### src/rtl/shifter_seq.sv
// rtl/shifter_seq.sv - multi-cycle shifter, one bit position per clock, with valid/ready handshakes
module shifter_seq #(
  parameter int DSIZE  = 16,
  parameter int OPSIZE = 3,
  parameter int AWIDTH = 5
) (
  input  logic              clk,
  input  logic              rst_n,
  input  logic              in_valid,
  output logic              in_ready,
  input  logic [OPSIZE-1:0] op,
  input  logic [AWIDTH-1:0] amt,
  input  logic [DSIZE-1:0]  data_b,
  output logic              out_valid,
  input  logic              out_ready,
  output logic [DSIZE-1:0]  f,
  output logic              c,
  output logic              z
);

  typedef enum logic [1:0] {
    S_IDLE = 2'd0,
    S_BUSY = 2'd1,
    S_DONE = 2'd2
  } state_t;

  localparam logic [OPSIZE-1:0] OP_SLL = OPSIZE'(1);
  localparam logic [OPSIZE-1:0] OP_ROR = OPSIZE'(2);
  localparam logic [OPSIZE-1:0] OP_ROL = OPSIZE'(3);
  localparam logic [OPSIZE-1:0] OP_SRA = OPSIZE'(4);

  state_t              state_q, state_d;
  logic [DSIZE-1:0]    data_q, data_d;
  logic [AWIDTH-1:0]   cnt_q, cnt_d;
  logic [OPSIZE-1:0]   op_q, op_d;
  logic                c_q, c_d;

  logic [DSIZE-1:0]    step_data;
  logic                step_bit;
  logic                accept;

  // Single 1-bit step of the latched op; unused codes fall back to SRL.
  always_comb begin
    step_data = {1'b0, data_q[DSIZE-1:1]};
    step_bit  = data_q[0];
    case (op_q)
      OP_SLL: begin
        step_data = {data_q[DSIZE-2:0], 1'b0};
        step_bit  = data_q[DSIZE-1];
      end
      OP_ROR: begin
        step_data = {data_q[0], data_q[DSIZE-1:1]};
        step_bit  = data_q[0];
      end
      OP_ROL: begin
        step_data = {data_q[DSIZE-2:0], data_q[DSIZE-1]};
        step_bit  = data_q[DSIZE-1];
      end
      OP_SRA: begin
        step_data = {data_q[DSIZE-1], data_q[DSIZE-1:1]};
        step_bit  = data_q[0];
      end
      default: begin
        step_data = {1'b0, data_q[DSIZE-1:1]};
        step_bit  = data_q[0];
      end
    endcase
  end

  // A held result retiring and a new request can share the same edge.
  assign in_ready = (state_q == S_IDLE) || ((state_q == S_DONE) && out_ready);
  assign accept   = in_valid && in_ready;

  always_comb begin
    state_d = state_q;
    data_d  = data_q;
    cnt_d   = cnt_q;
    op_d    = op_q;
    c_d     = c_q;
    case (state_q)
      S_BUSY: begin
        data_d = step_data;
        c_d    = step_bit;
        cnt_d  = cnt_q - AWIDTH'(1);
        if (cnt_q == AWIDTH'(1)) begin
          state_d = S_DONE;
        end
      end
      default: begin
        if (accept) begin
          data_d  = data_b;
          op_d    = op;
          cnt_d   = amt;
          c_d     = 1'b0;
          state_d = (amt == '0) ? S_DONE : S_BUSY;
        end else if ((state_q == S_DONE) && out_ready) begin
          state_d = S_IDLE;
        end
      end
    endcase
  end

  always_ff @(posedge clk or negedge rst_n) begin
    if (!rst_n) begin
      state_q <= S_IDLE;
      data_q  <= '0;
      cnt_q   <= '0;
      op_q    <= '0;
      c_q     <= 1'b0;
    end else begin
      state_q <= state_d;
      data_q  <= data_d;
      cnt_q   <= cnt_d;
      op_q    <= op_d;
      c_q     <= c_d;
    end
  end

  assign out_valid = (state_q == S_DONE);
  assign f         = data_q;
  assign c         = c_q;
  assign z         = ~|data_q;

endmodule

### config.mk
export PLATFORM = ihp-sg13g2
export DESIGN_NAME = shifter_seq
export DESIGN_NICKNAME = d
export VERILOG_FILES = /design/src/rtl/shifter_seq.sv
export SDC_FILE = /design/constraint.sdc
export NUM_CORES = 1
export LEC_CHECK = 0
export CELL_PAD_IN_SITES_DETAIL_PLACEMENT = 2
export CELL_PAD_IN_SITES_GLOBAL_PLACEMENT = 2
export CORE_MARGIN = 20
export CORE_UTILIZATION = 40
export CTS_CLUSTER_DIAMETER = 50
export DETAILED_ROUTE_END_ITERATION = 6
export DONT_BUFFER_PORTS = 1
export PLACE_DENSITY = 0.86
export SETUP_SLACK_MARGIN = 0.5
export SLEW_MARGIN = 0
export SYNTH_ARGS = -nofsm -noshare
export SYNTH_HDL_FRONTEND = slang
export SYNTH_SLANG_ARGS = --single-unit
### constraint.sdc
create_clock -name clk -period 1 [get_ports clk]
set_input_delay 0.05 -clock clk [delete_from_list [all_inputs] [get_ports clk]]
set_output_delay 0.05 -clock clk [all_outputs]
set_load 0.1 [all_outputs]
==> run_results.csv, run 1 <==
group,metric,value,unit
floorplanning,die_y,126.7,um
clock_tree,clock-sinks,27,
yosys,yosysTopAreaCell,"dfrbpq_1",
grt,antenna_found_initial,0,
place,port_buffers,0,
sta,crit_endpoint,"cnt_q[4]$_DFFE_PN0P_/D",
sta,endpoint_type,"sequential cell input",
yosys,synth_area_leaders,"dfrbpq_1 (44%), nand3_1 (11%), nand2_1 (9.2%), mux2_1 (6.0%), mux2_2 (5.3%)",
clock_tree,cts-root-buf,"buf_4",
place,globalplace.congestion,0.5113,
yosys,netlist_area,3006,um^2
yosys,synth.distinct_cells,29,
outcome,run_status,"aborted with a tool error",
yosys,ys_seq_area_share,44.00,%
yosys,ys_seq_elements,27,
yosys,postSynthNetCount,205,
clock_tree,cts.path.max_buffers,2,
yosys,synth.top_cell.area_share,44.00,%
yosys,postSynthCellCount,177,
floorplanning,rows,22,
outcome,outcome.stop_stage,"global routing",
outcome,tool.error,"[ERROR DPL-0033] detailed placement checks failed during check placement.",
floorplanning,fp.dieW,126.7,um
floorplanning,start_util,41.84,%
yosys,syn_avg_cell_area,16.99,um^2
place,hpwl,5.601,mm
clock_tree,cts_buffers,5,
yosys,yosysWarnings,1,
floorplanning,io_pins,48,
clock_tree,htreeDepth,2,
grt,grt_max_degree,28,
what timing repair did:
item	in CTS
setup endpoints to repair	47
hold endpoints to repair	48
cloned	0
hold buffers	20
setup buffers	32
pin swaps	16
gates resized for setup	109
cells in the mapped netlist (all sizes together):
master and count:
inv 4, a22oi 1, and2 1, mux2 18
or2 1, o21ai 7, a21oi 3, nand2b 2
nor2 5, a221oi 3, and3 1, nor2b 7
nor3 3, nand2 40, or3 1, nand3 35
dfrbpq 27, nand3b 1, nor4 6, and4 1
buf 10
cell families after synthesis:
logic type,count (synthesis),synth area share [%]
buffers and inverters,14,9.113
multiplexers,18,11.35
AND/OR/NAND/NOR,104,30.72
AO/OA/AOI/OAI,14,4.827
flip-flops,27,44.00
per-stage QoR:
step                utilization, %  std cells  hold slack (ns)  setup WS (ns)  cell area, um^2
floorplan                        -        177           0.1427         0.1134             3192
global placement             44.80        200           0.1497        0.08304             3219
detailed placement           44.80        200           0.1519        0.02356             3219
CTS                          65.45        260         -0.04706        0.05540             4703
==> inputs of run 2 (changes only) <==
==> config.mk (replaced) <==
export PLATFORM = ihp-sg13g2
export DESIGN_NAME = shifter_seq
export DESIGN_NICKNAME = d
export VERILOG_FILES = /design/src/rtl/shifter_seq.sv
export SDC_FILE = /design/constraint.sdc
export NUM_CORES = 1
export LEC_CHECK = 0
export CORE_AREA = 20 20 111 114
export DETAILED_ROUTE_END_ITERATION = 6
export DIE_AREA = 0 0 131 134
export DONT_BUFFER_PORTS = 1
export PLACE_DENSITY_LB_ADDON = 0.15
export SLEW_MARGIN = 0
export SYNTH_ARGS = -nofsm -noshare
export SYNTH_HDL_FRONTEND = slang
export SYNTH_SLANG_ARGS = --single-unit
==> run_results.csv, run 2 <==
group,metric,value,unit
yosys,postSynthCellCount,177,
grt,antenna_found_initial,0,
cells_and_area,final_cell_mix,"nand2_1 (38), nand3_1 (35), dlygate4sd3_1 (24), buf_2 (24)",
clock_tree,hold_buffers,24,
floorplanning,rows,24,
sta,slew_violations,0,
sta,clock_skew,0.005523,ns
clock_tree,clk_latency,0.20,ns
min_path,holdCritPathClass,"in2async",
critical_path,crit_path_max_fanout,5,
yosys,netlist_area,3006,um^2
critical_path,r2r-start,"op_q[0]",
yosys,yosys-top-cells-count,"nand2_1 (38), nand3_1 (35), dfrbpq_1 (27)",
detailed_routing,drt_iter0_markers,64,
grt,track_usage,5.210,%
power,seqPwrFrac,42.0,%
grt,first_global_vias,1529,
clock_tree,htreeDepth,2,
sta,tightestPinTransition,0.2219,ns
outcome,run_status,"finished, violations left",
sta,setup_viol_count_final,0,
detailed_routing,via_per_inst,5.925,
sta,slew_headroom,91.15,%
sta,fmax,1034,MHz
critical_path,cp_slowest_cell,"and4_2",
critical_path,start_kind,"register",
power,p_sw,2484,uW
yosys,postSynthNetCount,205,
power,clkPwrFrac,7.4,%
detailed_routing,ant_nets,0,
power,leakage,0.3038,uW
cells_and_area,largest_reg_flops,16,
run,drv_cap,0,
clock_tree,cts_buffers,5,
yosys,syn_avg_cell_area,16.99,um^2
power,power_density,1623,nW/um^2
critical_path,path_class,"reg2out",
yosys,synthSimpleGateAreaFrac,30.72,%
cells_and_area,antenna_cells,0,
power,p_sw_share,40.87,%
sta,post-route-min-period,0.9669,ns
yosys,yosysTopAreaCell,"dfrbpq_1",
cells_and_area,nNetsFinal,268,
sta,hold_ws,-0.05302,ns
outcome,violations,"hold timing",
detailed_routing,routed_wirelength,6.552,mm
detailed_routing,first_pass_iters,4,
clock_tree,cts.path.max_buffers,2,
yosys,synthMuxAreaShare,11.35,%
power,comb_power_share,50.6,%
critical_path,cpPeakStageDelay,0.25,ns
critical_path,crit_chain,"nor4_2 > and4_2 > buf_16",
floorplanning,io_pins,48,
grt,grt_overflow,0,
yosys,synth_comb_area_leader,"simple AND/OR/NAND/NOR gates",
detailed_routing,via_count,1428,
sta,fin_ws,0.03312,ns
floorplanning,die_y,134,um
place,port_buffers,0,
floorplanning,start_util,36.53,%
sta,fin_crit_sh,96.69,%
floorplanning,fp.dieW,131,um
place,hpwl,4.883,mm
clock_tree,clock-sinks,27,
yosys,synthXorXnorAreaFrac,0,%
clock_tree,clk_pin_slew,0.05,ns
sta,rsz0062_at_grt,"true",
critical_path,crit_required,0.95,ns
critical_path,cp_data_arrival_time,0.92,ns
critical_path,cp-end-kind,"output pin",
cells_and_area,fillers,511,
yosys,synth_compound_area_share,4.827,%
yosys,synth.top_cell.area_share,44.00,%
yosys,synthFlopType,"dfrbpq_1",
yosys,ys_seq_area_share,44.00,%
sta,drv_fanout,0,
cells_and_area,synthToLayoutAreaGrowth,24.56,%
power,peakVddDrop,12.07,mV
detailed_routing,wl_per_cell,27.19,um
yosys,ys_seq_elements,27,
sta,hold_viol,27,
clock_tree,cts-root-buf,"buf_4",
place,globalplace.congestion,0.5201,
grt,grt_pass1_wl,10.17,mm
power,intPower,3595,uW
floorplanning,dieArea,17550,um^2
place,place_ws,0.01082,ns
yosys,synth.distinct_cells,29,
clock_tree,cts_tree,"built",
floorplanning,nWellTaps,0,
yosys,yosysWarnings,1,
critical_path,critPathLaunch,"f[3]",
cells_and_area,fin_util,45.50,%
detailed_routing,drc,0,
cells_and_area,final_common_cell,"nand2_1",
yosys,yosysMostFrequentCell,"nand2_1",
cells_and_area,drive_gt1_share,29.05,%
yosys,synth_area_leaders,"dfrbpq_1 (44%), nand3_1 (11%), nand2_1 (9.2%), mux2_1 (6.0%), mux2_2 (5.3%)",
floorplanning,core_area,8230,um^2
grt,grt_max_degree,28,
[run 2: cell counts after synthesis]
No cell type changed its count.
[run 2: cells by family (layout without fill, tap and decap cells)]
family,after synthesis,count (layout)
flip-flops,27,27
multiplexers,18,18
AO/OA/AOI/OAI,14,14
buffers and inverters,14,78
AND/OR/NAND/NOR,104,104
[run 2: final timing paths]
path                                   end  slack (ns)  cells after the start
worst max-delay path                     z        0.03                      3
worst min register to register           c        0.29                      2
min in group clk                state_q[0]        0.02                      2
max in group asynchronous             f[1]        1.02                      0
worst max register to register       f[14]        0.07                      5
worst min-delay path                     c       -0.05                      0
[run 2: area by class of cell]
type | instances | area, um^2 | share of cell area, %
sequential | 27 | 1348 | 36.00
clock inverter | 1 | 5.443 | 0.1453
inverter | 4 | 21.77 | 0.5814
clock buffer | 7 | 87.09 | 2.326
multi-input combinational | 136 | 1441 | 38.47
timing repair buffer | 66 | 841.9 | 22.48
[run 2: worst max-delay path: cells and delay by family (launching register included)]
kind | cells | cell delay (ns)
and+or+nand+nor | 2 | 0.40
DFF | 1 | 0.21
buffers and inverters | 1 | 0.10
[run 2: layer usage]
metal	track usage [%]	vias up	routed length, um	part of all wire (%)
Metal5	0	-	0	0
Metal2	12.28	649	3330	51
Metal4	0	0	49	0.75
Metal1	-	769	-	-
Metal3	8.987	10	3172	48
[run 2: stage by stage]
step	setup TNS, ns	instances	power (uW)	hold slack [ns]	area [um^2]
after global placement	0	201	5490	0.1512	3164
after detailed placement	0	201	5504	0.1529	3164
after floorplan	0	177	5049	0.1455	3032
after global routing	-0.05781	241	6401	-0.06399	3745
after CTS	0	235	6065	-0.04959	3685
final	0	241	6080	-0.05302	3745
[run 2: power by group through the flow]
stage | Clock, uW | Sequential (uW) | Combinational, uW
finish | 448 | 2550 | 3080
CTS | 465 | 2550 | 3050
detailed placement | 0 | 2560 | 2940
global placement | 0 | 2550 | 2940
floorplan | 0 | 3390 | 1660
global route | 506 | 2600 | 3290
[run 2: what timing repair did]
action                     4_1_cts  5_1_grt
setup endpoints to repair        2       21
pin swaps                        1        3
hold endpoints to repair        51       27
gates resized for setup          2        5
setup buffers                    2        6
Power figures use the tool's default switching activity.
==> inputs of run 3 (changes only) <==
--- a/config.mk
+++ b/config.mk
@@ -6,10 +6,10 @@
 export NUM_CORES = 1
 export LEC_CHECK = 0
 export CORE_AREA = 20 20 111 114
+export CTS_CLUSTER_DIAMETER = 40
 export DETAILED_ROUTE_END_ITERATION = 6
 export DIE_AREA = 0 0 131 134
 export DONT_BUFFER_PORTS = 1
-export PLACE_DENSITY_LB_ADDON = 0.15
 export SLEW_MARGIN = 0
 export SYNTH_ARGS = -nofsm -noshare
 export SYNTH_HDL_FRONTEND = slang
==> run_results.csv, run 3 (synthesis gave the netlist of run 2 again) <==
group,metric,value,unit
outcome,run_status,"finished, violations left",
outcome,violations,"hold timing",
clock_tree,cts_tree,"built",
detailed_routing,via_per_inst,5.984,
clock_tree,clock-sinks,27,
floorplanning,rows,24,
sta,fmax,1006,MHz
floorplanning,io_pins,48,
sta,tightestPinTransition,0.2225,ns
floorplanning,dieArea,17550,um^2
run,drv_cap,0,
detailed_routing,first_pass_iters,4,
grt,grt_overflow,0,
grt,grt_max_degree,28,
floorplanning,fp.dieW,131,um
sta,hold_ws,-0.04953,ns
power,comb_power_share,50.9,%
floorplanning,nWellTaps,0,
detailed_routing,routed_wirelength,6.505,mm
cells_and_area,final_cell_mix,"nand2_1 (38), nand3_1 (35), buf_1 (27)",
power,peakVddDrop,11.82,mV
power,power,6083,uW
clock_tree,cts_buffers,5,
critical_path,path_class,"reg2out",
clock_tree,htreeDepth,2,
place,globalplace.congestion,0.5213,
sta,slew_violations,0,
sta,hold_viol,27,
power,p_sw_share,41.14,%
grt,top_usage_layer,"Metal2",
critical_path,critPathLaunch,"f[6]",
grt,use_metal3,8.728,%
critical_path,crit_path_max_fanout,4,
floorplanning,core_area,8230,um^2
place,postPlaceCellArea,3146,um^2
grt,grtUsagemetal4,0.05493,%
clock_tree,cts-root-buf,"buf_4",
cells_and_area,final_common_cell,"nand2_1",
sta,post-route-min-period,0.9937,ns
cells_and_area,largest_reg_flops,16,
power,intPower,3580,uW
floorplanning,die_y,134,um
cells_and_area,postLayoutCellArea,3781,um^2
grt,grt_pass1_wl,9.777,mm
power,p_sw,2503,uW
grt,track_usage,4.966,%
critical_path,start_kind,"register",
critical_path,cpPeakStageDelay,0.26,ns
sta,drv_fanout,0,
critical_path,cp_slowest_cell,"and4_2",
floorplanning,start_util,36.53,%
power,clkPwrFrac,7.4,%
place,port_buffers,0,
power,seqPwrFrac,41.7,%
sta,slew_headroom,91.13,%
cells_and_area,fillers,493,
clock_tree,clk_latency,0.20,ns
power,leakage,0.3040,uW
power,power_density,1609,nW/um^2
sta,setup_viol_count_final,0,
grt,first_global_vias,1529,
clock_tree,clk_pin_slew,0.05,ns
detailed_routing,via_count,1502,
detailed_routing,wl_per_cell,25.92,um
min_path,holdCritPathClass,"in2async",
clock_tree,cts.path.max_buffers,2,
cells_and_area,antenna_cells,0,
grt,gr-usage-metal2,11.43,%
cells_and_area,drive_gt1_share,26.69,%
cells_and_area,synthToLayoutAreaGrowth,25.77,%
cells_and_area,nNetsFinal,278,
critical_path,crit_chain,"nor4_2 > and4_2 > buf_16",
place,hpwl,4.838,mm
detailed_routing,drt_iter0_markers,73,
grt,antenna_found_initial,0,
sta,fin_crit_sh,99.37,%
detailed_routing,ant_nets,0,
critical_path,crit_required,0.95,ns
critical_path,cp-end-kind,"output pin",
detailed_routing,drc,0,
critical_path,cp_data_arrival_time,0.94,ns
critical_path,r2r-start,"state_q[0]",
sta,clock_skew,0.005902,ns
[run 3: changes by cell type in the layout (fill, tap and decap cells not counted)]
cell,previous run,this run
and2_1,0,1
buf_8,3,1
buf_4,7,5
buf_2,24,25
nor4_2,2,3
nor4_1,4,3
buf_1,14,27
and2_2,1,0
[run 3: area by class of cell]
cell class | count | area, um^2 | area share [%]
multi-input cells | 136 | 1450 | 38.34
repair buffers | 76 | 869.1 | 22.98
flip-flops and latches | 27 | 1348 | 35.65
clock inverters | 1 | 5.443 | 0.1440
inverters | 4 | 21.77 | 0.5758
clock buffers | 7 | 87.09 | 2.303
[run 3: metrics by stage]
| step | util [%] | setup slack (ns) | hold WS (ns) | instances | setup TNS (ns) |
|---|---|---|---|---|---|
| after detailed placement | 38.23 | 0.03100 | 0.1553 | 204 | 0 |
| after floorplan | - | 0.001891 | 0.1455 | 177 | 0 |
| after global placement | 38.23 | 0.06382 | 0.1624 | 204 | 0 |
| after CTS | 44.18 | 0.01016 | -0.04275 | 235 | 0 |
| after global routing | 45.94 | -0.04982 | -0.05038 | 251 | -0.04982 |
| final | 45.94 | 0.006316 | -0.04953 | 251 | 0 |
[run 3: critical path, delay by kind of cell (launching register included)]
family	cells	cell delay, ns
buffers and inverters	1	0.10
DFF	1	0.21
and+or+nand+nor	2	0.44
[run 3: worst paths after layout]
| check | cells past startpoint | end | slack, ns |
|---|---|---|---|
| max | 3 | z | 0.006 |
| min | 0 | cnt_q[3] | -0.05 |
| max reg2reg | 4 | op_q[0] | 0.07 |
| min reg2reg | 2 | c | 0.29 |
| max in group asynchronous | 0 | f[8] | 1.02 |
| min in group clk | 2 | state_q[0] | 0.02 |
[run 3: power groups by stage]
stage	combinational (uW)	clock [uW]	sequential (uW)
finish	3100	450	2540
floorplan	1660	0	3390
global route	3260	498	2590
global placement	2860	0	2560
detailed placement	2870	0	2560
CTS	2950	463	2560
[run 3: what timing repair did]
action,in CTS,in global routing
pin swaps,1,2
setup buffers,0,15
hold buffers,23,1
endpoints found under the setup margin,1,20
endpoints found under the hold margin,50,28
resized for setup,2,4
[run 3: layer usage]
layer,wire length [um],part of all wire (%)
Metal5,0,0
Metal4,88,1.4
Metal3,3142,48
Metal2,3275,50
==> inputs of run 4 (changes only) <==
--- a/config.mk
+++ b/config.mk
@@ -10,6 +10,7 @@
 export DETAILED_ROUTE_END_ITERATION = 6
 export DIE_AREA = 0 0 131 134
 export DONT_BUFFER_PORTS = 1
+export PLACE_DENSITY_LB_ADDON = 0.08
 export SLEW_MARGIN = 0
 export SYNTH_ARGS = -nofsm -noshare
 export SYNTH_HDL_FRONTEND = slang
==> run_results.csv, run 4 (synthesis gave the netlist of run 2 again) <==
group,metric,value,unit
grt,grt_overflow,0,
cells_and_area,final_cell_mix,"nand2_1 (38), nand3_1 (35), buf_2 (28)",
detailed_routing,via_count,1438,
power,peakVddDrop,11.98,mV
cells_and_area,nNetsFinal,271,
cells_and_area,fin_util,45.68,%
outcome,violations,"hold timing",
sta,hold_ws,-0.05218,ns
clock_tree,clock-sinks,27,
clock_tree,clk_latency,0.20,ns
power,seqPwrFrac,41.8,%
sta,setup_viol_count_final,0,
critical_path,crit_path_max_fanout,6,
grt,track_usage,5.070,%
critical_path,cp_slowest_cell,"and4_2",
place,hpwl,5.041,mm
cells_and_area,antenna_cells,0,
power,intPower,3617,uW
floorplanning,core_area,8230,um^2
sta,slew_violations,0,
sta,drv_fanout,0,
critical_path,critPathTopFamily,"simple AND/OR/NAND/NOR gates",
cells_and_area,drive_gt1_share,29.51,%
power,p_sw_share,40.97,%
place,port_buffers,0,
critical_path,cpPeakStageDelay,0.24,ns
sta,fin_ws,0.03134,ns
place,globalplace.congestion,0.5039,
clock_tree,cts.path.max_buffers,2,
detailed_routing,routed_wirelength,6.559,mm
floorplanning,rows,24,
run,drv_cap,0,
floorplanning,io_pins,48,
critical_path,r2r-start,"op_q[0]",
power,clkPwrFrac,7.4,%
critical_path,cp-end-kind,"output pin",
cells_and_area,final_common_cell,"nand2_1",
cells_and_area,postLayoutCellArea,3759,um^2
floorplanning,start_util,36.53,%
grt,grt_max_degree,28,
cells_and_area,synthToLayoutAreaGrowth,25.05,%
critical_path,crit_required,0.95,ns
grt,antenna_found_initial,0,
detailed_routing,drc,0,
detailed_routing,drt_iter0_markers,45,
detailed_routing,first_pass_iters,4,
floorplanning,fp.dieW,131,um
critical_path,path_class,"reg2out",
min_path,holdCritPathClass,"in2async",
place,postPlaceCellArea,3199,um^2
critical_path,crit_chain,"nor4_1 > and4_2 > buf_16",
cells_and_area,largest_reg_flops,16,
floorplanning,nWellTaps,0,
sta,clock_skew,0.003916,ns
detailed_routing,ant_nets,0,
grt,grt_pass1_wl,9.972,mm
outcome,run_status,"finished, violations left",
clock_tree,htreeDepth,2,
clock_tree,cts-root-buf,"buf_4",
critical_path,start_kind,"register",
detailed_routing,via_per_inst,5.893,
floorplanning,die_y,134,um
critical_path,regToRegSetupSlack,0.07,ns
clock_tree,cts_tree,"built",
power,comb_power_share,50.8,%
critical_path,cp.depth,3,
floorplanning,dieArea,17550,um^2
power,power_density,1630,nW/um^2
power,p_sw,2511,uW
clock_tree,clk_pin_slew,0.05,ns
critical_path,cp_num_buf_inv,1,
detailed_routing,wl_per_cell,26.88,um
cells_and_area,fillers,520,
critical_path,reg2reg_to,"f[11]",
clock_tree,cts_buffers,5,
power,leakage,0.3017,uW
sta,post-route-min-period,0.9687,ns
sta,tightestPinTransition,0.2189,ns
critical_path,worst-r2r-cell-count,5,
place,place_ws,0.02712,ns
grt,first_global_vias,1541,
sta,rsz0062_at_grt,"true",
sta,slew_headroom,91.27,%
sta,fmax,1032,MHz
critical_path,cp_data_arrival_time,0.92,ns
sta,fin_crit_sh,96.87,%
sta,hold_viol,27,
[run 4: layout make-up]
class / instances / area (um^2) / area share (%)
inverters: 4 / 21.77 / 0.5792
repair buffers: 69 / 847.3 / 22.54
flip-flops and latches: 27 / 1348 / 35.86
clock buffers: 7 / 87.09 / 2.317
multi-input cells: 136 / 1450 / 38.56
clock inverters: 1 / 5.443 / 0.1448
[run 4: through the flow]
| step | hold slack, ns | power, uW | TNS [ns] | cells |
|---|---|---|---|---|
| 2_1_floorplan | 0.1455 | 5049 | 0 | 177 |
| 3_3_place_gp | 0.1504 | 5530 | 0 | 206 |
| 3_5_place_dp | 0.1524 | 5552 | 0 | 206 |
| 4_1_cts | -0.04170 | 6083 | 0 | 236 |
| 5_1_grt | -0.05243 | 6451 | -0.01554 | 244 |
| 6_report | -0.05218 | 6128 | 0 | 244 |
[run 4: worst max path at each step]
stage	endpoint	slack (ns)	start
2_1_floorplan	z	0.002	f[2]
3_3_place_gp	f[12]	0.04	state_q[0]
3_5_place_dp	f[15]	0.03	state_q[0]
4_1_cts	f[15]	0.01	state_q[0]
5_1_grt	z	-0.02	f[13]
6_report	z	0.03	f[0]
[run 4: power groups by stage]
stage | Sequential (uW) | Clock, uW | Combinational, uW
finish | 2560 | 455 | 3110
global route | 2610 | 508 | 3330
CTS | 2550 | 466 | 3060
detailed placement | 2560 | 0 | 2990
global placement | 2550 | 0 | 2980
floorplan | 3390 | 0 | 1660
[run 4: routing by layer]
metal / vias to the layer above / GRT usage (%) / routed length, um
Metal5: - / 0 / 0
Metal4: 0 / 0 / 36
Metal3: 9 / 8.308 / 2994
Metal2: 655 / 12.55 / 3529
Metal1: 774 / - / -
[run 4: repair_timing]
| action | in CTS | in global routing |
|---|---|---|
| resized for setup | 2 | 4 |
| setup buffers | 0 | 7 |
| setup endpoints to repair | 1 | 19 |
| pin swaps | 1 | 2 |
| hold buffers | 22 | 1 |
| endpoints found under the hold margin | 49 | 28 |
[run 4: worst reg2reg max path, stage delays in order (launching register included)]
cell and delay (ns):
dfrbpq_1 0.19, nor2b_2 0.18, buf_2 0.15, mux2_1 0.18, nand2_1 0.05, nand3_1 0.07
